Note: the PDK is modified. The flow below ran on ASAP7 with modified .lib files, in which the cells' delays, pin capacitances and power were randomly rescaled. The results are therefore not those of the original ASAP7. The other PDK files (.lef, .gds, wire RC) are unchanged.

===== src/rtl/mx_fpga_id_pkg.sv =====
// rtl/mx_fpga_id_pkg.sv - shared types, register offsets and bit positions for the FPGA ID reader
package mx_fpga_id_pkg;

  typedef enum logic [2:0] {
    OPT_REQ,
    OPT_WAIT,
    IDLE,
    REQ,
    WAIT
  } state_e;

  localparam int STAT_BUSY      = 0;
  localparam int STAT_OPT_VALID = 1;
  localparam int STAT_OVR       = 2;

  // CTRL and STATUS sit directly above the WPR data words.
  function automatic int ctrl_offset(input int wpr);
    return wpr;
  endfunction

  function automatic int status_offset(input int wpr);
    return wpr + 1;
  endfunction

  // AUTO_INC is the MSB of CTRL regardless of data width.
  function automatic int auto_inc_bit(input int dw);
    return dw - 1;
  endfunction

endpackage


===== src/rtl/mx_fpga_id_rom_seq.sv =====
// rtl/mx_fpga_id_rom_seq.sv - ROM request pulse, read-latency counter and capture strobe
// Ports:
//   clk, rst : clock and asynchronous active-high reset
//   start    : one-cycle request from the owning FSM
//   rd_en    : ROM read request (forced low while reset is asserted)
//   done     : high in the cycle rom data is valid and must be captured
module mx_fpga_id_rom_seq #(
  parameter int ROM_LAT = 1
) (
  input  logic clk,
  input  logic rst,
  input  logic start,
  output logic rd_en,
  output logic done
);

  localparam int CW = (ROM_LAT > 1) ? $clog2(ROM_LAT) : 1;

  logic          active_q;
  logic [CW-1:0] cnt_q;

  // The FSM sits in a request state during reset; gating keeps the ROM quiet.
  assign rd_en = start & ~rst;
  assign done  = active_q && (cnt_q == CW'(ROM_LAT - 1));

  always_ff @(posedge clk or posedge rst) begin
    if (rst) begin
      active_q <= 1'b0;
      cnt_q    <= '0;
    end else if (start) begin
      active_q <= 1'b1;
      cnt_q    <= '0;
    end else if (done) begin
      active_q <= 1'b0;
    end else if (active_q) begin
      cnt_q <= cnt_q + CW'(1);
    end
  end

endmodule


===== src/rtl/mx_fpga_id_reader.sv =====
// rtl/mx_fpga_id_reader.sv - CSR-mapped reader for the FPGA ID/feature ROM with option preload
// Ports:
//   clk_i, rst_i                 : clock, asynchronous active-high reset
//   csr_addr_i/wr_en_i/wr_data_i : CSR write side, csr_be_i byte enables
//   csr_rd_en_i, csr_rd_data_o   : CSR read strobe (auto-increment) and combinational read data
//   rom_rd_en_o/rd_addr_o        : ROM request pulse and held address
//   rom_rd_data_i                : ROM data, valid ROM_LAT clocks after the request
//   options_o, options_valid_o   : preloaded option-mask words and their valid flag
//   busy_o                       : FSM not in IDLE
module mx_fpga_id_reader
  import mx_fpga_id_pkg::*;
#(
  parameter int                D_WIDTH   = 16,
  parameter int                A_WIDTH   = 10,
  parameter int                ROM_AW    = 8,
  parameter int                ROM_DW    = 32,
  parameter int                ROM_LAT   = 1,
  parameter logic [ROM_AW-1:0] OPT_BASE  = 8'hF0,
  parameter int                OPT_WORDS = 2
) (
  input  logic                        clk_i,
  input  logic                        rst_i,
  input  logic [A_WIDTH-1:0]          csr_addr_i,
  input  logic                        csr_wr_en_i,
  input  logic [D_WIDTH-1:0]          csr_wr_data_i,
  input  logic [D_WIDTH/8-1:0]        csr_be_i,
  input  logic                        csr_rd_en_i,
  output logic [D_WIDTH-1:0]          csr_rd_data_o,
  output logic                        rom_rd_en_o,
  output logic [ROM_AW-1:0]           rom_rd_addr_o,
  input  logic [ROM_DW-1:0]           rom_rd_data_i,
  output logic [OPT_WORDS*ROM_DW-1:0] options_o,
  output logic                        options_valid_o,
  output logic                        busy_o
);

  localparam int WPR = ROM_DW / D_WIDTH;
  localparam int BW  = D_WIDTH / 8;
  localparam int OCW = $clog2(OPT_WORDS + 1);
  localparam logic [A_WIDTH-1:0] CTRL_A = A_WIDTH'(ctrl_offset(WPR));
  localparam logic [A_WIDTH-1:0] STAT_A = A_WIDTH'(status_offset(WPR));
  localparam logic [A_WIDTH-1:0] LAST_A = A_WIDTH'(WPR - 1);
  localparam logic [D_WIDTH-1:0] CTRL_MASK =
    (D_WIDTH'(1) << auto_inc_bit(D_WIDTH)) | D_WIDTH'((1 << ROM_AW) - 1);

  state_e                      state_q, state_d;
  logic [D_WIDTH-1:0]          ctrl_q, ctrl_d;
  logic [ROM_DW-1:0]           data_q;
  logic [OPT_WORDS*ROM_DW-1:0] opt_q;
  logic [OCW-1:0]              opt_cnt_q;
  logic                        opt_valid_q, ovr_q, pend_q;
  logic [ROM_AW-1:0]           addr_q;
  logic                        seq_start, seq_done, load_addr, opt_cap, data_cap;
  logic                        idle, wr_ctrl, rd_last, auto_inc, trigger, ovr_clr;

  assign idle     = (state_q == IDLE);
  assign wr_ctrl  = csr_wr_en_i && (csr_addr_i == CTRL_A) && (|csr_be_i);
  assign rd_last  = csr_rd_en_i && (csr_addr_i == LAST_A) && ctrl_q[auto_inc_bit(D_WIDTH)];
  assign auto_inc = rd_last && idle;
  assign trigger  = wr_ctrl || auto_inc || pend_q;
  assign ovr_clr  = csr_wr_en_i && (csr_addr_i == STAT_A) && csr_be_i[0]
                    && csr_wr_data_i[STAT_OVR];

  // A write beats an auto-increment in the same cycle; both fetch at the new PTR.
  always_comb begin
    ctrl_d = ctrl_q;
    if (wr_ctrl) begin
      for (int b = 0; b < BW; b++)
        if (csr_be_i[b])
          ctrl_d[b*8 +: 8] = csr_wr_data_i[b*8 +: 8] & CTRL_MASK[b*8 +: 8];
    end else if (auto_inc) begin
      ctrl_d[ROM_AW-1:0] = ctrl_q[ROM_AW-1:0] + ROM_AW'(1);
    end
  end

  always_comb begin
    state_d   = state_q;
    seq_start = 1'b0;
    load_addr = 1'b0;
    opt_cap   = 1'b0;
    data_cap  = 1'b0;
    case (state_q)
      OPT_REQ: begin
        seq_start = 1'b1;
        state_d   = OPT_WAIT;
      end
      OPT_WAIT: if (seq_done) begin
        opt_cap = 1'b1;
        state_d = (opt_cnt_q == OCW'(OPT_WORDS - 1)) ? IDLE : OPT_REQ;
      end
      IDLE: if (trigger) begin
        load_addr = 1'b1;
        state_d   = REQ;
      end
      REQ: begin
        seq_start = 1'b1;
        state_d   = WAIT;
      end
      WAIT: if (seq_done) begin
        data_cap = 1'b1;
        state_d  = IDLE;
      end
      default: state_d = OPT_REQ;
    endcase
  end

  always_ff @(posedge clk_i or posedge rst_i) begin
    if (rst_i) state_q <= OPT_REQ;
    else       state_q <= state_d;
  end

  always_ff @(posedge clk_i or posedge rst_i) begin
    if (rst_i) begin
      ctrl_q      <= '0;
      data_q      <= '0;
      opt_q       <= '0;
      opt_cnt_q   <= '0;
      opt_valid_q <= 1'b0;
      ovr_q       <= 1'b0;
      pend_q      <= 1'b0;
      addr_q      <= OPT_BASE;
    end else begin
      ctrl_q <= ctrl_d;
      if (data_cap) data_q <= rom_rd_data_i;
      if (opt_cap) begin
        for (int k = 0; k < OPT_WORDS; k++)
          if (opt_cnt_q == OCW'(k)) opt_q[k*ROM_DW +: ROM_DW] <= rom_rd_data_i;
        opt_cnt_q <= opt_cnt_q + OCW'(1);
        if (opt_cnt_q == OCW'(OPT_WORDS - 1)) opt_valid_q <= 1'b1;
      end
      if (opt_cap)        addr_q <= addr_q + ROM_AW'(1);
      else if (load_addr) addr_q <= ctrl_d[ROM_AW-1:0];
      // Pending collapses any number of busy-time CTRL writes into one fetch.
      if (load_addr)             pend_q <= 1'b0;
      else if (wr_ctrl && !idle) pend_q <= 1'b1;
      if (rd_last && !idle) ovr_q <= 1'b1;
      else if (ovr_clr)     ovr_q <= 1'b0;
    end
  end

  mx_fpga_id_rom_seq #(.ROM_LAT(ROM_LAT)) u_seq (
    .clk   (clk_i),
    .rst   (rst_i),
    .start (seq_start),
    .rd_en (rom_rd_en_o),
    .done  (seq_done)
  );

  always_comb begin
    csr_rd_data_o = '0;
    for (int k = 0; k < WPR; k++)
      if (csr_addr_i == A_WIDTH'(k)) csr_rd_data_o = data_q[k*D_WIDTH +: D_WIDTH];
    if (csr_addr_i == CTRL_A) csr_rd_data_o = ctrl_q;
    if (csr_addr_i == STAT_A) begin
      csr_rd_data_o[STAT_BUSY]      = busy_o;
      csr_rd_data_o[STAT_OPT_VALID] = opt_valid_q;
      csr_rd_data_o[STAT_OVR]       = ovr_q;
    end
  end

  assign rom_rd_addr_o   = addr_q;
  assign options_o       = opt_q;
  assign options_valid_o = opt_valid_q;
  assign busy_o          = !idle;

endmodule

===== config.mk =====
export PLATFORM = asap7
export DESIGN_NAME = mx_fpga_id_reader
export DESIGN_NICKNAME = d
export VERILOG_FILES = /design/src/rtl/mx_fpga_id_pkg.sv /design/src/rtl/mx_fpga_id_rom_seq.sv /design/src/rtl/mx_fpga_id_reader.sv
export SDC_FILE = /design/constraint.sdc
export NUM_CORES = 1
export LEC_CHECK = 0
export BC_NLDM_LIB_FILES = /design/modified/asap7sc7p5t_AO_RVT_FF_nldm_211120.lib /design/modified/asap7sc7p5t_INVBUF_RVT_FF_nldm_220122.lib /design/modified/asap7sc7p5t_OA_RVT_FF_nldm_211120.lib /design/modified/asap7sc7p5t_SIMPLE_RVT_FF_nldm_211120.lib /design/modified/asap7sc7p5t_SEQ_RVT_FF_nldm_220123.lib
export BUFFER_PORTS_ARGS = -buffer_cell BUFx2_ASAP7_75t_R
export CORE_ASPECT_RATIO = 1.2
export CORE_MARGIN = 2
export CORE_UTILIZATION = 53
export CORNER = BC
export DETAILED_ROUTE_END_ITERATION = 16
export GPL_TIMING_DRIVEN = 0
export PLACE_DENSITY = 0.79
export RECOVER_POWER = 50
export SLEW_MARGIN = 20
export SYNTH_ARGS = -nofsm -noshare
export SYNTH_HDL_FRONTEND = slang
export SYNTH_SLANG_ARGS = --single-unit

===== constraint.sdc =====
# times in ps, capacitances in fF
create_clock -name clk_i -period 1000 [get_ports clk_i]
set_input_delay 200 -clock clk_i [delete_from_list [all_inputs] [get_ports clk_i]]
set_output_delay 200 -clock clk_i [all_outputs]
set_load 5 [all_outputs]

===== asap7_excerpts/config.mk =====
# Excerpt of asap7/config.mk
# The design's config.mk overrides what is set with ?=.
export DONT_USE_CELLS          = *x1p*_ASAP7* *xp*_ASAP7*
export DONT_USE_CELLS          += SDF* ICG*
export PLACE_DENSITY ?= 0.60
export MIN_ROUTING_LAYER       ?= M2
export MIN_CLK_ROUTING_LAYER   ?= M4
export MAX_ROUTING_LAYER       ?= M7

===== asap7_excerpts/tech.lef =====
# Excerpt of asap7/lef/asap7_tech_1x_201209.lef
LAYER M1
  TYPE ROUTING ;
  DIRECTION VERTICAL ;
  PITCH 0.036 ;
  WIDTH 0.018 ;
END M1
LAYER M2
  TYPE ROUTING ;
  DIRECTION HORIZONTAL ;
  WIDTH 0.018 ;
  PITCH 0.045 0.036 ;
END M2
LAYER M3
  TYPE ROUTING ;
  DIRECTION VERTICAL ;
  PITCH 0.036 ;
  WIDTH 0.018 ;
END M3
LAYER M4
  TYPE ROUTING ;
  DIRECTION HORIZONTAL ;
  PITCH 0.048 ;
  WIDTH 0.024 ;
END M4
LAYER M5
  TYPE ROUTING ;
  DIRECTION VERTICAL ;
  PITCH 0.048 ;
  WIDTH 0.024 ;
END M5
LAYER M6
  TYPE ROUTING ;
  DIRECTION HORIZONTAL ;
  PITCH 0.064 ;
  WIDTH 0.032 ;
END M6
LAYER M7
  TYPE ROUTING ;
  DIRECTION VERTICAL ;
  PITCH 0.064 ;
  WIDTH 0.032 ;
  TYPE ROUTING ;
  DIRECTION VERTICAL ;
END M7
# Excerpt of asap7/lef/asap7sc7p5t_28_R_1x_220121a.lef
SITE asap7sc7p5t
  CLASS CORE ;
  SIZE 0.054 BY 0.270 ;
END asap7sc7p5t

===== asap7_excerpts/setRC.tcl =====
# Excerpt of asap7/setRC.tcl
# kohm/um and fF/um, for estimates until the routed wires are extracted.
set_layer_rc -layer M2 -resistance 4.62311E-02 -capacitance 1.84542E-01
set_layer_rc -layer M3 -resistance 3.63251E-02 -capacitance 1.53955E-01
set_layer_rc -layer M4 -resistance 2.03083E-02 -capacitance 1.89434E-01
set_layer_rc -layer M5 -resistance 1.93005E-02 -capacitance 1.71593E-01
set_layer_rc -layer M6 -resistance 1.18619E-02 -capacitance 1.76146E-01
set_layer_rc -layer M7 -resistance 1.25311E-02 -capacitance 1.47030E-01
set_wire_rc -signal -resistance 3.23151E-02 -capacitance 1.73323E-01
set_wire_rc -clock -resistance 5.13971E-02 -capacitance 1.44549E-01

===== asap7_excerpts/modified/cells.lib =====
/* Modified .lib (not the original ASAP7 values) */
/* An excerpt, not the whole library; the values are the modified ones that the flow read. Cells:
   for some kinds of gate, the type with the most instances after synthesis of run 1. Some cells of
   the worst setup path after synthesis of run 1 are included. Some of that path's arcs have their
   delay table, with only the index points near the path's slews and loads. Further tables are
   examples, with their first few index points only. All files have the units and conditions of the
   first. Other cells, attributes and tables are omitted. */
/* /design/modified/asap7sc7p5t_AO_RVT_FF_nldm_211120.lib (modified) */
library (asap7sc7p5t_AO_RVT_FF_nldm_211120) {
  delay_model : table_lookup;
  capacitive_load_unit (1,ff);
  leakage_power_unit : "1pW";
  time_unit : "1ps";
  voltage_unit : "1V";
  input_threshold_pct_fall : 50;
  input_threshold_pct_rise : 50;
  nom_voltage : 0.77;
  output_threshold_pct_fall : 50;
  output_threshold_pct_rise : 50;
  slew_lower_threshold_pct_fall : 10;
  slew_lower_threshold_pct_rise : 10;
  slew_upper_threshold_pct_fall : 90;
  slew_upper_threshold_pct_rise : 90;
  lu_table_template (delay_template_7x7_x1) {
    variable_1 : input_net_transition;
    variable_2 : total_output_net_capacitance;
  }
  cell (AO21x1_ASAP7_75t_R) {
    area : 0.08748;
    leakage_power () {
      value : 41.0076;
    }
    pin (Y) {
      direction : output;
      function : "(A1 * A2) + (B)";
      timing () {
        related_pin : "A1";
        timing_sense : positive_unate;
        timing_type : combinational;
        cell_rise (delay_template_7x7_x1) {
          index_1 ("5, 10, 20");
          index_2 ("0.72, 1.44, 2.88");
          values ( \
            "17.7199, 20.9889, 26.844", \
            "18.9816, 22.2559, 28.1033", \
            "21.0707, 24.4048, 30.3144" \
          );
        }
      }
    }
    pin (A1) {
      direction : input;
      capacitance : 0.440206;
    }
    pin (A2) {
      direction : input;
      capacitance : 0.450263;
    }
    pin (B) {
      direction : input;
      capacitance : 0.450469;
    }
  }
}
/* /design/modified/asap7sc7p5t_INVBUF_RVT_FF_nldm_220122.lib (modified) */
library (asap7sc7p5t_INVBUF_RVT_FF_nldm_211120) {
  lu_table_template (delay_template_7x7_x1) {
    variable_1 : input_net_transition;
    variable_2 : total_output_net_capacitance;
  }
  cell (BUFx2_ASAP7_75t_R) {
    area : 0.0729;
    leakage_power () {
      value : 45.2289;
    }
    pin (Y) {
      direction : output;
      function : "A";
      timing () {
        related_pin : "A";
        timing_sense : positive_unate;
        timing_type : combinational;
        cell_rise (delay_template_7x7_x1) {
          index_1 ("5, 10, 20");
          index_2 ("1.44, 2.88");
          values ( \
            "24.896, 29.3829", \
            "27.8875, 32.3629", \
            "33.1889, 37.6364" \
          );
        }
      }
    }
    pin (A) {
      direction : input;
      capacitance : 0.582812;
    }
  }
  cell (INVx1_ASAP7_75t_R) {
    area : 0.04374;
    leakage_power () {
      value : 19.8959;
    }
    pin (Y) {
      direction : output;
      function : "!A";
      timing () {
        related_pin : "A";
        timing_sense : negative_unate;
        timing_type : combinational;
        cell_rise (delay_template_7x7_x1) {
          index_1 ("5, 10");
          index_2 ("23.04, 46.08");
          values ( \
            "114.22, 222.062", \
            "117.032, 225.033" \
          );
        }
      }
    }
    pin (A) {
      direction : input;
      capacitance : 0.533298;
    }
  }
}
/* /design/modified/asap7sc7p5t_OA_RVT_FF_nldm_211120.lib (modified) */
library (asap7sc7p5t_OA_RVT_FF_nldm_211120) {
  lu_table_template (delay_template_7x7_x1) {
    variable_1 : input_net_transition;
    variable_2 : total_output_net_capacitance;
  }
  power_lut_template (power_template_7x7_x1) {
    variable_1 : input_transition_time;
    variable_2 : total_output_net_capacitance;
  }
  cell (OA21x2_ASAP7_75t_R) {
    area : 0.10206;
    leakage_power () {
      value : 78.1394;
    }
    pin (Y) {
      direction : output;
      function : "(A1 * B) + (A2 * B)";
      timing () {
        related_pin : "A1";
        timing_sense : positive_unate;
        timing_type : combinational;
        cell_rise (delay_template_7x7_x1) {
          index_1 ("5, 10");
          index_2 ("1.44, 2.88, 5.76");
          values ( \
            "20.5141, 23.8333, 29.5187", \
            "22.431, 25.7509, 31.4319" \
          );
        }
      }
      internal_power () {
        related_pin : "B";
        when : "(!A1 * A2)";
        rise_power (power_template_7x7_x1) {
          index_1 ("5, 10");
          index_2 ("1.44, 2.88, 5.76");
          values ( \
            "0.232155, 0.242899, 0.254871", \
            "0.225847, 0.235877, 0.248486" \
          );
        }
      }
    }
    pin (A1) {
      direction : input;
      capacitance : 0.463768;
    }
    pin (A2) {
      direction : input;
      capacitance : 0.486368;
    }
    pin (B) {
      direction : input;
      capacitance : 0.477241;
    }
  }
}
/* /design/modified/asap7sc7p5t_SIMPLE_RVT_FF_nldm_211120.lib (modified) */
library (asap7sc7p5t_SIMPLE_RVT_FF_nldm_250407) {
  lu_table_template (delay_template_7x7) {
    variable_1 : input_net_transition;
    variable_2 : total_output_net_capacitance;
  }
  power_lut_template (power_template_7x7) {
    variable_1 : input_transition_time;
    variable_2 : total_output_net_capacitance;
  }
  cell (AND2x2_ASAP7_75t_R) {
    area : 0.08748;
    cell_leakage_power : 43.867;
    leakage_power () {
      value : 43.867;
    }
    pin (Y) {
      direction : output;
      function : "(A * B)";
    }
    pin (A) {
      direction : input;
      capacitance : 0.492008;
    }
    pin (B) {
      direction : input;
      capacitance : 0.502;
    }
  }
  cell (AND3x1_ASAP7_75t_R) {
    area : 0.08748;
    pin (Y) {
      direction : output;
      function : "(A * B * C)";
      timing () {
        related_pin : "B";
        timing_sense : positive_unate;
        timing_type : combinational;
        cell_rise (delay_template_7x7) {
          index_1 ("160, 320");
          index_2 ("1.44, 2.88, 5.76, 11.52");
          values ( \
            "45.4379, 51.716, 62.4953, 82.6717", \
            "55.844, 62.5994, 73.7868, 94.2769" \
          );
        }
      }
    }
    pin (A) {
      direction : input;
      capacitance : 0.56839;
    }
    pin (B) {
      direction : input;
      capacitance : 0.532829;
    }
    pin (C) {
      direction : input;
      capacitance : 0.561513;
    }
  }
  cell (NAND2x1_ASAP7_75t_R) {
    area : 0.08748;
    cell_leakage_power : 37.9719;
    leakage_power () {
      value : 37.9719;
    }
    pin (Y) {
      direction : output;
      function : "(!A) + (!B)";
      timing () {
        related_pin : "A";
        timing_sense : negative_unate;
        timing_type : combinational;
        cell_rise (delay_template_7x7) {
          index_1 ("5, 10, 20");
          index_2 ("0.72, 1.44");
          values ( \
            "13.5711, 17.0751", \
            "16.4395, 19.9644", \
            "21.515, 25.7091" \
          );
        }
      }
      internal_power () {
        related_pin : "B";
        rise_power (power_template_7x7) {
          index_1 ("5, 10, 20");
          index_2 ("0.72, 1.44");
          values ( \
            "0.227913, 0.249183", \
            "0.20787, 0.226324", \
            "0.200784, 0.211824" \
          );
        }
      }
    }
    pin (A) {
      direction : input;
      capacitance : 1.12214;
    }
    pin (B) {
      direction : input;
      capacitance : 1.12377;
    }
  }
  cell (NOR2x1_ASAP7_75t_R) {
    area : 0.08748;
    cell_leakage_power : 29.8174;
    leakage_power () {
      value : 29.8174;
    }
    pin (Y) {
      direction : output;
      function : "(!A * !B)";
      timing () {
        related_pin : "A";
        timing_sense : negative_unate;
        timing_type : combinational;
        cell_rise (delay_template_7x7) {
          index_1 ("5, 10, 20");
          index_2 ("0.72, 1.44");
          values ( \
            "9.95342, 12.7246", \
            "11.7413, 14.6009", \
            "14.0446, 17.4541" \
          );
        }
      }
    }
    pin (A) {
      direction : input;
      capacitance : 0.838869;
    }
    pin (B) {
      direction : input;
      capacitance : 0.850226;
    }
  }
  cell (OR3x1_ASAP7_75t_R) {
    area : 0.08748;
    cell_leakage_power : 56.0612;
    leakage_power () {
      value : 56.0612;
    }
    pin (Y) {
      direction : output;
      function : "(A) + (B) + (C)";
      timing () {
        related_pin : "A";
        timing_sense : positive_unate;
        timing_type : combinational;
        cell_rise (delay_template_7x7) {
          index_1 ("5, 10, 20");
          index_2 ("0.72, 1.44");
          values ( \
            "15.877, 19.1851", \
            "18.1136, 21.4259", \
            "21.1686, 24.5286" \
          );
        }
      }
    }
    pin (A) {
      direction : input;
      capacitance : 0.47066;
    }
    pin (B) {
      direction : input;
      capacitance : 0.441495;
    }
    pin (C) {
      direction : input;
      capacitance : 0.465313;
    }
  }
  cell (TIEHIx1_ASAP7_75t_R) {
    area : 0.04374;
    cell_leakage_power : 0.33729;
    leakage_power () {
      value : 0.33729;
    }
    pin (H) {
      direction : output;
      function : "1";
    }
  }
  cell (XNOR2x2_ASAP7_75t_R) {
    area : 0.16038;
    cell_leakage_power : 71.0079;
    leakage_power () {
      value : 71.0079;
    }
    pin (Y) {
      direction : output;
      function : "(A * B) + (!A * !B)";
      timing () {
        related_pin : "A";
        timing_sense : non_unate;
        timing_type : combinational;
        cell_rise (delay_template_7x7) {
          index_1 ("5, 10, 20");
          index_2 ("1.44, 2.88, 5.76");
          values ( \
            "26.9559, 29.9035, 35.1955", \
            "28.4579, 31.4125, 36.6993", \
            "31.0868, 34.0376, 39.338" \
          );
        }
      }
    }
    pin (A) {
      direction : input;
      capacitance : 1.08224;
    }
    pin (B) {
      direction : input;
      capacitance : 1.01434;
    }
  }
}
/* /design/modified/asap7sc7p5t_SEQ_RVT_FF_nldm_220123.lib (modified) */
library (asap7sc7p5t_SEQ_RVT_FF_nldm_220123) {
  lu_table_template (delay_template_7x7) {
    variable_1 : input_net_transition;
    variable_2 : total_output_net_capacitance;
  }
  power_lut_template (passive_power_template_7x1) {
    variable_1 : input_transition_time;
  }
  cell (DFFASRHQNx1_ASAP7_75t_R) {
    area : 0.37908;
    leakage_power () {
      value : 122.029;
    }
    pin (QN) {
      direction : output;
      function : "IQN";
      timing () {
        related_pin : "CLK";
        timing_sense : non_unate;
        timing_type : rising_edge;
        cell_rise (delay_template_7x7) {
          index_1 ("5, 10");
          index_2 ("0.72, 1.44, 2.88");
          values ( \
            "72.41, 79.3326, 90.7586", \
            "75.3796, 82.322, 93.7535" \
          );
        }
      }
    }
    pin (CLK) {
      direction : input;
      capacitance : 0.467931;
      internal_power () {
        when : "(!D * !RESETN * !SETN * !QN)";
        rise_power (passive_power_template_7x1) {
          index_1 ("5, 10");
          values ( \
            "0.24084, 0.237355" \
          );
        }
      }
    }
    pin (D) {
      direction : input;
      capacitance : 0.579789;
    }
    pin (RESETN) {
      direction : input;
      capacitance : 0.746705;
    }
    pin (SETN) {
      direction : input;
      capacitance : 1.08295;
    }
    ff (IQN,IQNN) {
      clear : "!SETN";
      clocked_on : "CLK";
      next_state : "!D";
      preset : "!RESETN";
    }
  }
}

# results with the modified .lib
# After elaboration in Yosys (flattened, before gate mapping)

Index checks and enable logic that the tools add are counted.

Register bits after elaboration: 123
Input bits: 64
Output and inout bits: 91
Logic and storage cells: 90

Add/subtract/negate cells: 4
Equal/unequal tests: 12
Mux-type cells: 29
Bitwise operators: 3
Reduce and logical (&&, ||, !) cells: 29

Operators with widths:

| cell                | number |
|---|---|
| $mux 16             | 3 |
| $mux 8              | 5 |
| $eq 10x2->1 const B | 2 |
| $add 8x1->8 const B | 2 |
| $mux 1              | 15 |
| $pmux 3 s5          | 1 |
| $mux 3              | 4 |
| $logic_and 1x1->1   | 11 |
| $eq 10x1->1 const B | 1 |
| $logic_not 10->1    | 1 |
| $reduce_bool 2->1   | 5 |
| $reduce_and 2->1    | 4 |
| $eq 3x2->1 const B  | 2 |
| $ne 2x2->1 const B  | 3 |
| $reduce_or 2->1     | 2 |
| $eq 3x1->1 const B  | 1 |
| $eq 3x3->1 const B  | 1 |
| $logic_not 3->1     | 1 |
| $reduce_and 3->1    | 1 |
| $add 2x1->2 const B | 1 |
| $eq 2x1->1 const B  | 1 |
| $logic_not 2->1     | 1 |
| $logic_or 1x1->1    | 2 |
| $mux 2              | 1 |
| 5 further kinds     | 6 |

# Depth between registers and ports, before layout

Gate-level depths: netlist of run 1.

Depth after elaboration: 10
Mapped depth: 10
Gate-level depth less buffers: 7

# Cells and area by module

Synthesis of run 1 repeated with hierarchy kept, for this count alone.

Cell total of the unflattened synthesis: 662
Area total of the unflattened synthesis: 92.802 sq um

By module, submodules not included:

| module             | instances | cells an instance | area each (sq um) |
|---|---|---|---|
| mx_fpga_id_reader  | 1         | 652               | 91.417 |
| mx_fpga_id_rom_seq | 1         | 10                | 1.385 |

# Worst setup path before layout of run 1

Ideal clock, no wire load.

Path kind: input port to output port
Start: in rst_i
End: out rom_rd_en_o
Arrival time: 759.6 ps
Data required time: 800.0 ps
Path slack: 40.4 ps
Stages on the path: 2
Path buffers: 0
Cells stage by stage: INVx1 AND3x1

Cells in the longest elaborated chain, start to end: 2

RTL lines:

| what               | RTL line                 | RTL |
|---|---|---|
| start: declaration | mx_fpga_id_reader.sv:22  | `input logic rst_i,` |
| $not 1->1          | mx_fpga_id_rom_seq.sv:23 | `assign rd_en = start & ~rst;` |
| $and 1x1->1        | mx_fpga_id_rom_seq.sv:23 |  |
| end: declaration   | mx_fpga_id_reader.sv:29  | `output logic rom_rd_en_o,` |

Every way passes these cells.

# Worst setup path after layout of run 1

Start: in csr_addr_i[7]
End: out csr_rd_data_o[6]

Cells in the longest elaborated chain, start to end: 4
Elaborated cells on any way between the ends: 6
Those cells by class: eq/ne: 2; mux: 3; reduce/logical: 1

RTL lines:

| what                  | RTL line                 | RTL |
|---|---|---|
| start: declaration    | mx_fpga_id_reader.sv:23  | `input logic [A_WIDTH-1:0] csr_addr_i,` |
| $logic_not 10->1      | mx_fpga_id_reader.sv:152 | `if (csr_addr_i == A_WIDTH'(k)) csr_rd_data_o = data_q[k*D_WIDTH +: D_WIDTH];` |
| $mux 16 (2 in series) | mx_fpga_id_reader.sv:152 |  |
| $mux 16 *             | mx_fpga_id_reader.sv:153 | `if (csr_addr_i == CTRL_A) csr_rd_data_o = ctrl_q;` |
| end: declaration      | mx_fpga_id_reader.sv:28  | `output logic [D_WIDTH-1:0] csr_rd_data_o,` |

Every way passes the cells marked *; elsewhere a longest branch is shown, timed or not.

# Use of the excerpt's cells after synthesis of run 1

Instances and area:

| library cell     | number | area (sq um) |
|---|---|---|
| DFFASRHQNx1      | 123    | 46.627 |
| OA21x2           | 108    | 11.022 |
| INVx1            | 102    | 4.461 |
| NAND2x1          | 75     | 6.561 |
| AO21x1           | 42     | 3.674 |
| BUFx2            | 27     | 1.968 |
| OR3x1            | 21     | 1.837 |
| NOR2x1           | 15     | 1.312 |
| AND2x2           | 12     | 1.050 |
| AND3x1           | 7      | 0.612 |
| XNOR2x2          | 4      | 0.642 |
| TIEHIx1          | 1      | 0.044 |
| other types (28) | 89     | 11.300 |
| total            | 626    | 91.110 |

# Cell delays on the worst setup path before layout of run 1

Ideal clock, no wire load.

Path kind: input port to output port
Arrival at the input port: 200.0 ps

Arc by arc:

| library cell | timing arc | edge in and out | slew at the input (ps) | fanout | load capacitance (fF) | cell delay (ps) |
|---|---|---|---|---|---|---|
| INVx1        | A -> Y     | fall -> rise    | 0.0                    | 124    | 93.71                 | 441.7 |
| AND3x1       | B -> Y     | rise -> rise    | 993.4                  | 1      | 5.00                  | 117.9 |

Arrival time: 759.6 ps
Data required time: 800.0 ps
Path slack: 40.4 ps

# results with the modified .lib
==> metrics, run 1 <==
DRC viols 0; crit path kind in2out; cell accounting for the most synthesized area DFFASRHQNx1; max cap viols 0; Netlist Area Pre-Place 91.1 um^2; Post-Syn Instances 626; Critical path origin csr_addr_i[7]; largest net degree at the start of global routing 32; Area contributors post-synth DFFASRHQNx1 (51%), OA21x2 (12%), NAND2x1 (7.2%), INVx1 (4.9%), AO21x1 (4.0%); Layout Cells excl Fill 1034; WL/cell between 2 and 2.5 um; M3 wire len 1200 um; Final Max Tran Viols 0; setup violators final 0; WHS 72.3 ps; Least-Margin Pin Slew 206 ps; Buffers & Inverters on Critical Path 5; share of layout cells above drive strength 1 about 40%; post-CTS setup buffer count 0; slew margin rel. 35.6%; Initial Utilization 54.6%; CTS clk-pin slew, worst paths 23 ps; antenna cells 0; CTS Hold Bufs 0; first-pass GRT wire length between 3000 and 4000 um; core area roughly 170 um^2; crit-path cells BUFx2, OR4x1, OR2x2, BUFx2, OR3x1, BUFx2, OA222x2, INVx1, BUFx2; critical path fanouts, max 10; PwrDens 7660 mW/mm^2; CP Capture Type output port; YS warnings 1; total global-route track usage under 10%; Sink Count 123; die width 16.0 um; critical path's largest stage delay 66 ps; asr flop ratio synth 100%; switch share 40.7%; clock network fraction of design power between 20% and 30%; number of synthesized register bits between 100 and 150; gpl congestion about 0.6; Die H 18.4 um; Post-DP HPWL 1840 um; sequential power share between 20% and 30%; post-CTS resize count 0; DRT antenna net count 0; TritonCTS clock tree built; net switching power 0.365 mW; vias in the first global route 6572; share of Yosys cell area claimed by the top area cell type 51.2%; Hold Vio Cnt, Final 0; Overflow after GRT 0; slowest CP cell OR4x1; Peak VDD IR 1.68 mV; via count 7051; port buffer count 146; DRT Pass-1 Iters 4; M4 WL between 200 and 300 um; vias per std cell between 6 and 7; Final Net Count a little under 1000; CP most frequent cell BUFx2; Clock Tree Buf Depth 2; H-tree depth 4; Post-Route Skew 6.02 ps; latest clock arrival within the worst-skew pair around 130 ps; Reg2Reg Launch Point state_q[1]; Top Ports 155; min-delay src ovr_q; ys flop type DFFASRHQNx1; CP top delay family buffers and inverters; Max Clock Freq 1260 MHz; status finished clean; required time worst endpoint 800 ps; CP Data Arrival Time slightly below 600 ps; total wire length 2340 um; Mapped Avg Cell Area 0.146 um^2; Distinct cells, synth 40; M2 WL 742 um; Gate power share 46.9%; Cell Int Power between 0.5 and 0.6 mW; Worst Setup Start Kind input pin; CTS buffer count 17; Final period util 79.4%; Tmin final ~800 ps; CTS root buf BUFx4; unrepaired setup endpoints after global routing false; DRT iter0 DRCs between 150 and 200; FP Rows 52; area grow syn2layout 28.5%; min-delay worst type reg2reg; die area 293 um^2; # placed instances 1002; FILL cells 866; Leak about 35 nW; sequential share of the synthesized area 51.2%
==> final timing paths <==
path,endpoint,depth (start not counted),slack (ps)
max in group asynchronous,options_o[9],5,468
max,csr_rd_data_o[6],9,206
max reg2reg,options_o[25],8,499
min reg2reg,ovr_q,1,72
min in group asynchronous,pend_q,2,101
min,ovr_q,1,72
==> power by group through the flow <==
stage	clock, mW	sequential, mW	combinational [mW]
final	0.221	0.255	0.420
after global routing	0.228	0.259	0.439
after CTS	0.223	0.255	0.424
after detailed placement	0	0.259	0.421
after global placement	0	0.261	0.414
after floorplan	0	0.253	0.333
==> layer usage <==
layer,vias up,GRT usage (%),share of wire [%]
M2,3810,19.3,32
M3,611,20.2,51
M6,0,0,0
M7,-,0,0
M5,0,2.88,4.3
M1,2534,-,-
M4,96,3.97,13
==> synth_stat cells, types with 3 or more instances <==
| library cell | number |
|---|---|
| AND2x2 | 12 |
| AND3x1 | 7 |
| AO21x1 | 42 |
| AO221x1 | 4 |
| AO22x1 | 3 |
| AOI21x1 | 7 |
| BUFx2 | 27 |
| BUFx3 | 6 |
| BUFx4f | 3 |
| DFFASRHQNx1 | 123 |
| INVx1 | 102 |
| NAND2x1 | 75 |
| NOR2x1 | 15 |
| NOR3x1 | 3 |
| OA211x2 | 4 |
| OA21x2 | 108 |
| OA222x2 | 6 |
| OAI21x1 | 3 |
| OAI22x1 | 7 |
| OR2x2 | 6 |
| OR3x1 | 21 |
| OR4x1 | 13 |
| OR5x1 | 5 |
| XNOR2x2 | 4 |
==> logic make-up (layout without fill, tap and decap cells) <==
family                 after synthesis  after routing  share of synthesized area, %
other                                1            123                        0.0480
flip-flops                         123            123                          51.2
buffers and inverters              142            324                          8.69
AO/OA/AOI/OAI                      191            191                          22.6
AND/OR/NAND/NOR                    164            164                          16.6
XOR/XNOR                             5              5                         0.880
==> final cells by class <==
class,instances,area (um^2),share of cell area (%)
multi-input combinational,360,36.5,31.2
inverter,103,4.52,3.86
tie,123,5.38,4.59
tap,104,3.03,2.59
timing repair buffer,150,10.9,9.34
sequential,123,46.6,39.8
clock inverter,6,0.831,0.710
clock buffer,26,6.23,5.32
buffer,39,3.06,2.61
==> sequential cells by signal (all words and copies together) (netlist names) <==
name,count
pend_q,1
state_q,3
opt_cnt_q,2
ctrl_q,9
data_q,32
rom_rd_addr_o,8
ovr_q,1
options_valid_o,1
u_seq.cnt_q,1
options_o,64
u_seq.active_q,1
==> stage by stage <==
| stage | total power, mW | setup slack [ps] | setup TNS, ps | util, % | cell area (um^2) |
|---|---|---|---|---|---|
| after floorplan | 0.586 | 40.4 | 0 | - | 96.4 |
| after global placement | 0.675 | -117 | -124 | 66.0 | 110 |
| after detailed placement | 0.680 | 229 | 0 | 66.8 | 111 |
| after CTS | 0.901 | 228 | 0 | 71.0 | 118 |
| after global routing | 0.927 | 200 | 0 | 70.2 | 117 |
| final | 0.897 | 206 | 0 | 70.2 | 117 |
==> placed cells by master, fill, tap and decap left out, types with 3 or more instances in the layout <==
cell type    count
OAI22x1          7
OR4x1           14
OA211x2          4
AND3x1           7
NAND2x1         75
INVx5            3
DFFASRHQNx1    123
OAI21x1          3
OR3x1           21
OA21x2         108
OR2x2            6
BUFx10          16
XNOR2x2          4
INVx1          102
BUFx12           4
NOR3x1           3
NOR2x1          15
TIEHIx1        123
OR5x1            5
BUFx24           4
BUFx2          181
AO22x1           3
OA222x2          6
AND2x2          12
AOI21x1          7
AO221x1          4
BUFx3            4
BUFx4f           3
AO21x1          42
Note: power is estimated with default switching activity, not from simulation.
==> run 2, diff against run 1 <==
- ABC_AREA: default -> 1
- CORE_UTILIZATION: 53 -> 51
- clock period: 1000 -> 690 ps (I/O delays scaled with it)
# results with the modified .lib
==> run 2 against run 1 <==
  * Sequential cell count unchanged
  * Power decreased by 53%
  * Sequential share of layout area decreased by 0.98 points
  * Non-clock buffer count unchanged
  * Clock-buffer cell count decreased by 3
  * Largest power group is now clock
  * Highest routed layer unchanged
==> metrics, run 2 <==
Mapped Avg Cell Area 0.136 um^2; end of the critical path busy_o; Max Clock Freq 1650 MHz; Final period util 87.9%; Buffers & Inverters on Critical Path 4; CP Capture Type output port; CTS clk-pin slew, worst paths 23 ps; crit path kind reg2out; Critical path origin state_q[1]; largest net degree at the start of global routing 55; DRT iter0 DRCs 158; antenna cells 0; Worst Setup Start Kind flip-flop; WL/cell ~2.1 um; CTS buffer count 17; FP Rows 54; R2R depth 7; setup violators final 0; post-CTS setup buffer count 0; PwrDens 3510 mW/mm^2; Sink Count 123; crit-path cells INVx1, AND3x4, BUFx2, INVx1, BUFx2; CTS root buf BUFx4; Crit. path cell count 5; Final Max Tran Viols 0; ys flop type DFFASRHQNx1; Leak 36.3 nW; DRC viols 0; TritonCTS clock tree built; via count between 7000 and 8000; CTS Hold Bufs 0; critical path's largest stage delay just over 100 ps; Global Route M4 Usage under 10%; status finished clean; Area contributors post-synth DFFASRHQNx1 (49%), AO21x1 (11%), NOR2x1 (8.1%), INVx1 (6.1%), AND3x1 (4.3%); final instance area 120 um^2; asr flop ratio synth 100%; register area about 47 um^2; most frequent cells in the layout BUFx2 (182), INVx1 (135), DFFASRHQNx1 (123), TIEHIx1 (123), AO21x1 (121); Reg2Reg Launch Point state_q[0]; H-tree depth 4; Initial Utilization 52.5%; vias per std cell 6.53; critical path fanouts, max 10; Clock Tree Buf Depth 2; Largest register FFs between 60 and 70; Post-Route Skew about 6 ps; DRT antenna net count 0; Tmin final 606 ps; share of Yosys cell area claimed by the top area cell type approximately half; core area 180 um^2; Commonest cells post-synth INVx1 (131), DFFASRHQNx1 (123), AO21x1 (121); CP Data Arrival Time 468 ps; final worst slack 83.7 ps; Final Net Count 1048; port buffer count 146; sequential share of the synthesized area ~50%; min-delay worst type in2reg; Netlist Area Pre-Place 94.6 um^2; slowest CP cell DFFASRHQNx1; total global-route track usage around 9.1%; reg-to-reg slack, setup 269 ps; Die H 18.9 um; YS warnings 1; routing usage on M2 between 10% and 20%; unrepaired setup endpoints after global routing false; cell accounting for the most synthesized area DFFASRHQNx1; DRT Pass-1 Iters 4; vias in the first global route ~6700; required time worst endpoint ~550 ps; die area 311 um^2; most numerous cell in the Yosys netlist INVx1; number of synthesized register bits around 120; share of layout cells above drive strength 1 between 20% and 30%; latest clock arrival within the worst-skew pair 129 ps; total wire length roughly 2300 um; max cap viols 0; Distinct cells, synth 36; die width 16.4 um; Hold Vio Cnt, Final 0; DP Worst Slack 137 ps; Top Ports around 160; RR Endpoint options_o[15]; Overflow after GRT 0; FILL cells 965; area after detailed placement between 100 and 150 um^2; Peak VDD IR 1.76 mV; CP top delay family buffers and inverters; post-CTS resize count 0; worst hold stages 2; area occupied by multi-input gates between 30 and 40 um^2; first-pass GRT wire length 3600 um; area grow syn2layout 26.9%; M3 Track Usage GR 19.0%; slew margin rel. 0.233%; leading cell type in the layout, fill and taps excluded BUFx2; gpl congestion a little under 0.6; GRT busiest layer M3; Least-Margin Pin Slew 319 ps; Post-DP HPWL 1820 um; Post-Syn Instances 695
## run 2: changes by cell type after synthesis, moves of 7 or more
cell,delta
AND3x1,+40
OA21x2,-102
AO32x1,+11
OR3x1,-20
NAND2x1,-53
INVx1,+29
AOI21x1,+7
AO21x1,+79
OAI22x1,-7
NOR2x1,+73
OR4x1,-11
OAI21x1,+23
## run 2: area by class of cell
type / instances / area share [%]
Multi-Input combinational cell: 392 / 31.4
Clock buffer: 23 / 4.26
Clock inverter: 9 / 1.25
Tap cell: 108 / 2.62
Inverter: 138 / 5.10
Sequential cell: 123 / 38.8
Timing Repair Buffer: 148 / 9.19
Buffer: 41 / 2.85
Tie cell: 123 / 4.48
## run 2: worst min-delay path by stage
stage | from | endpoint | slack (ps)
2_1_floorplan | u_seq.cnt_q | u_seq.active_q | 67
3_3_place_gp | u_seq.cnt_q | u_seq.active_q | 71
6_report | csr_wr_data_i[15] | ctrl_q[15] | 23
5_1_grt | csr_wr_data_i[15] | ctrl_q[15] | 18
3_5_place_dp | u_seq.cnt_q | u_seq.active_q | 70
4_1_cts | rst_i | rom_rd_addr_o[3] | 10
## run 2: cell families after synthesis
logic type,synth area share (%)
flip-flops,49.3
XOR/XNOR,0.848
AND/OR/NAND/NOR,20.1
buffers and inverters,10.5
AO/OA/AOI/OAI,19.2
other,0.0462
## run 2: routing by layer
layer | wire, um | vias up
M1 | - | 2661
M2 | 760 | 3903
M3 | 1180 | 541
M4 | 281 | 110
M5 | 98 | 0
M6 | 0 | 0
M7 | 0 | -
## run 2: stage by stage
| stage | total power [mW] | cells | utilization [%] | TNS [ps] | hold slack (ps) |
|---|---|---|---|---|---|
| 4_1_cts | 0.423 | 1105 | 67.2 | 0 | 10.1 |
| 5_1_grt | 0.435 | 1105 | 66.6 | 0 | 17.6 |
| 6_report | 0.422 | 1105 | 66.6 | 0 | 22.7 |
| 2_1_floorplan | 0.125 | 817 | - | 0 | 67.2 |
| 3_5_place_dp | 0.137 | 1073 | 63.5 | 0 | 69.7 |
| 3_3_place_gp | 0.136 | 1071 | 63.1 | -57.0 | 70.8 |
## run 2: power by group
| part | internal, mW | switching (mW) |
|---|---|---|
| clock | 0.171 | 0.118 |
| sequential | 0.107 | 0.000212 |
| combinational | 0.00666 | 0.0196 |
| total | 0.284 | 0.138 |
## run 2: worst reg2reg max path, stage delays in order (launching register included)
cell and delay [ps]:
DFFASRHQNx1 111, INVx1 35, AND3x1 41, AND2x4 25
AND3x4 25, BUFx2 56, BUFx2 72, AO21x1 30
==> run 3, diff against run 2 <==
- CELL_PAD_IN_SITES_DETAIL_PLACEMENT: default -> 1
- CELL_PAD_IN_SITES_GLOBAL_PLACEMENT: default -> 1
- CORE_UTILIZATION: 51 -> 40
- PLACE_DENSITY: 0.79 -> default
- PLACE_DENSITY_LB_ADDON: default -> 0.1
# results with the modified .lib
==> run 3 against run 2 <==
  * First-iteration DRC count fell by 2.5%
  * Worst hold slack got worse by 13 ps
  * Cell area fell by 0.50%
  * Power fell by 5.0%
  * Sequential cell count did not move
  * Die area rose by 21%
  * Cell count rose by 1.3%
  * Sequential share of layout area rose by 0.19 points
  * Combinational power rose by 3%
  * Critical path depth did not move
  * Register-to-register slack improved by 2 ps
  * Clock power fell by 7.6%
  * Largest power group unchanged
  * Highest routed layer unchanged
==> metrics, run 3 (synthesized netlist as in run 2, its figures left out) <==
Peak VDD IR between 1.5 and 2 mV; die area 376 um^2; M2 WL around 940 um; total wire length 2530 um; total global-route track usage 8.21%; DRT Pass-1 Iters 3; max cap viols 0; Least-Margin Pin Slew 115 ps; area grow syn2layout 26.3%; Initial Utilization 41.1%; Cell Int Power 0.273 mW; Final Max Tran Viols 0; CTS buffer count 17; Setup TNS Final 0 ps; setup violators final 0; post-CTS resize count 0; latest clock arrival within the worst-skew pair between 100 and 150 ps; PwrDens ~3400 mW/mm^2; port buffer count about 150; post-CTS setup buffer count 0; gpl congestion 0.574; Clock Tree Buf Depth 2; CP Data Arrival Time 469 ps; crit path kind reg2out; min-delay worst type in2async; Final Net Count 1048; Layout Cells excl Fill 1119; Tmin final 607 ps; core area 230 um^2; switch share roughly a third; via count ~7000; DRT antenna net count 0; R2R depth 7; H-tree depth 4; DRT iter0 DRCs 154; top layer in use M5; largest net degree at the start of global routing 53; Overflow after GRT 0; Final period util 88.0%; Max Clock Freq 1650 MHz; slew margin rel. 64.0%; DRC viols 0; CTS Hold Bufs 0; Leak 36.0 nW; required time worst endpoint 552 ps; critical path fanouts, max 10; status finished clean; share of layout cells above drive strength 1 27.0%; most frequent cells in the layout BUFx2 (182), INVx1 (138), DFFASRHQNx1 (123), TIEHIx1 (123), AO21x1 (121); M3 wire len 1240 um; vias per std cell 6.29; RR Endpoint options_o[27]; Post-DP HPWL 1990 um; reg-to-reg slack, setup 272 ps; FP Rows 61; net switching power 0.128 mW; unrepaired setup endpoints after global routing false; die width 18.0 um; CTS clk-pin slew, worst paths 23 ps; WL/cell 2.26 um; Hold Vio Cnt, Final 0; Worst Setup Start Kind flip-flop; CP Capture Type output port; first-pass GRT wire length 3830 um; Reg2Reg Launch Point state_q[0]; antenna cells 0; Sink Count 123; M4 WL 226 um; TritonCTS clock tree built; Post-Route Skew 5.83 ps; Final Util 51.9%; Largest register FFs 64; Top Ports 155; sequential power share 26.7%; Die H 20.8 um; # placed instances roughly 1100; vias in the first global route 6792; CTS root buf BUFx4; leading cell type in the layout, fill and taps excluded BUFx2; clock network fraction of design power 66.5%; Gate power share slightly below 7%
[run 3: cell count changes in the layout (fill, tap and decap cells not counted), sizes merged]
cell     change
CKINVDC      -3
INV          +2
BUF          +1
[run 3: critical path, cell delays in order, from the launching register on]
cell	delay, ps
DFFASRHQNx1	103
INVx1	44
AND3x4	36
BUFx2	50
INVx1	44
BUFx2	62
[run 3: final cells by class]
class,instances,area (um^2)
Multi-Input combinational cell,392,37.7
Fill cell,1671,111
Timing Repair Buffer,148,11.3
Clock buffer,24,4.94
Sequential cell,123,46.6
Clock inverter,8,0.481
Tie cell,123,5.38
Buffer,41,3.30
Inverter,138,6.20
Tap cell,122,3.56
[run 3: stage by stage]
stage	hold WS [ps]	total power, mW	instance area, um^2	setup slack [ps]
after floorplan	67.2	0.125	100	60.8
after global placement	71.0	0.136	114	-57.2
after detailed placement	72.8	0.138	115	129
after CTS	7.19	0.404	120	120
after global routing	4.36	0.416	119	55.8
final	10.0	0.400	119	82.5
[run 3: metal layers]
metal  vias to the layer above  GRT usage, %
M1                        2661             -
M3                         374          16.7
M2                        3901          17.3
M4                         106          3.61
M5                           0          2.65
M7                           -             0
M6                           0             0
[run 3: worst max path at each step]
stage,start,to,slack (ps),depth (start not counted)
floorplan,rst_i,rom_rd_en_o,61,3
global placement,rst_i,rom_rd_en_o,-57,5
detailed placement,rst_i,rom_rd_en_o,129,7
CTS,state_q[1],busy_o,120,5
global route,state_q[1],busy_o,56,5
finish,state_q[1],busy_o,83,5
[run 3: power groups by stage]
stage / Clock, mW / Combinational, mW / Sequential, mW
2_1_floorplan: 0 / 0.0147 / 0.111
3_3_place_gp: 0 / 0.0256 / 0.111
3_5_place_dp: 0 / 0.0270 / 0.111
4_1_cts: 0.270 / 0.0271 / 0.107
5_1_grt: 0.280 / 0.0291 / 0.107
6_report: 0.266 / 0.0271 / 0.107
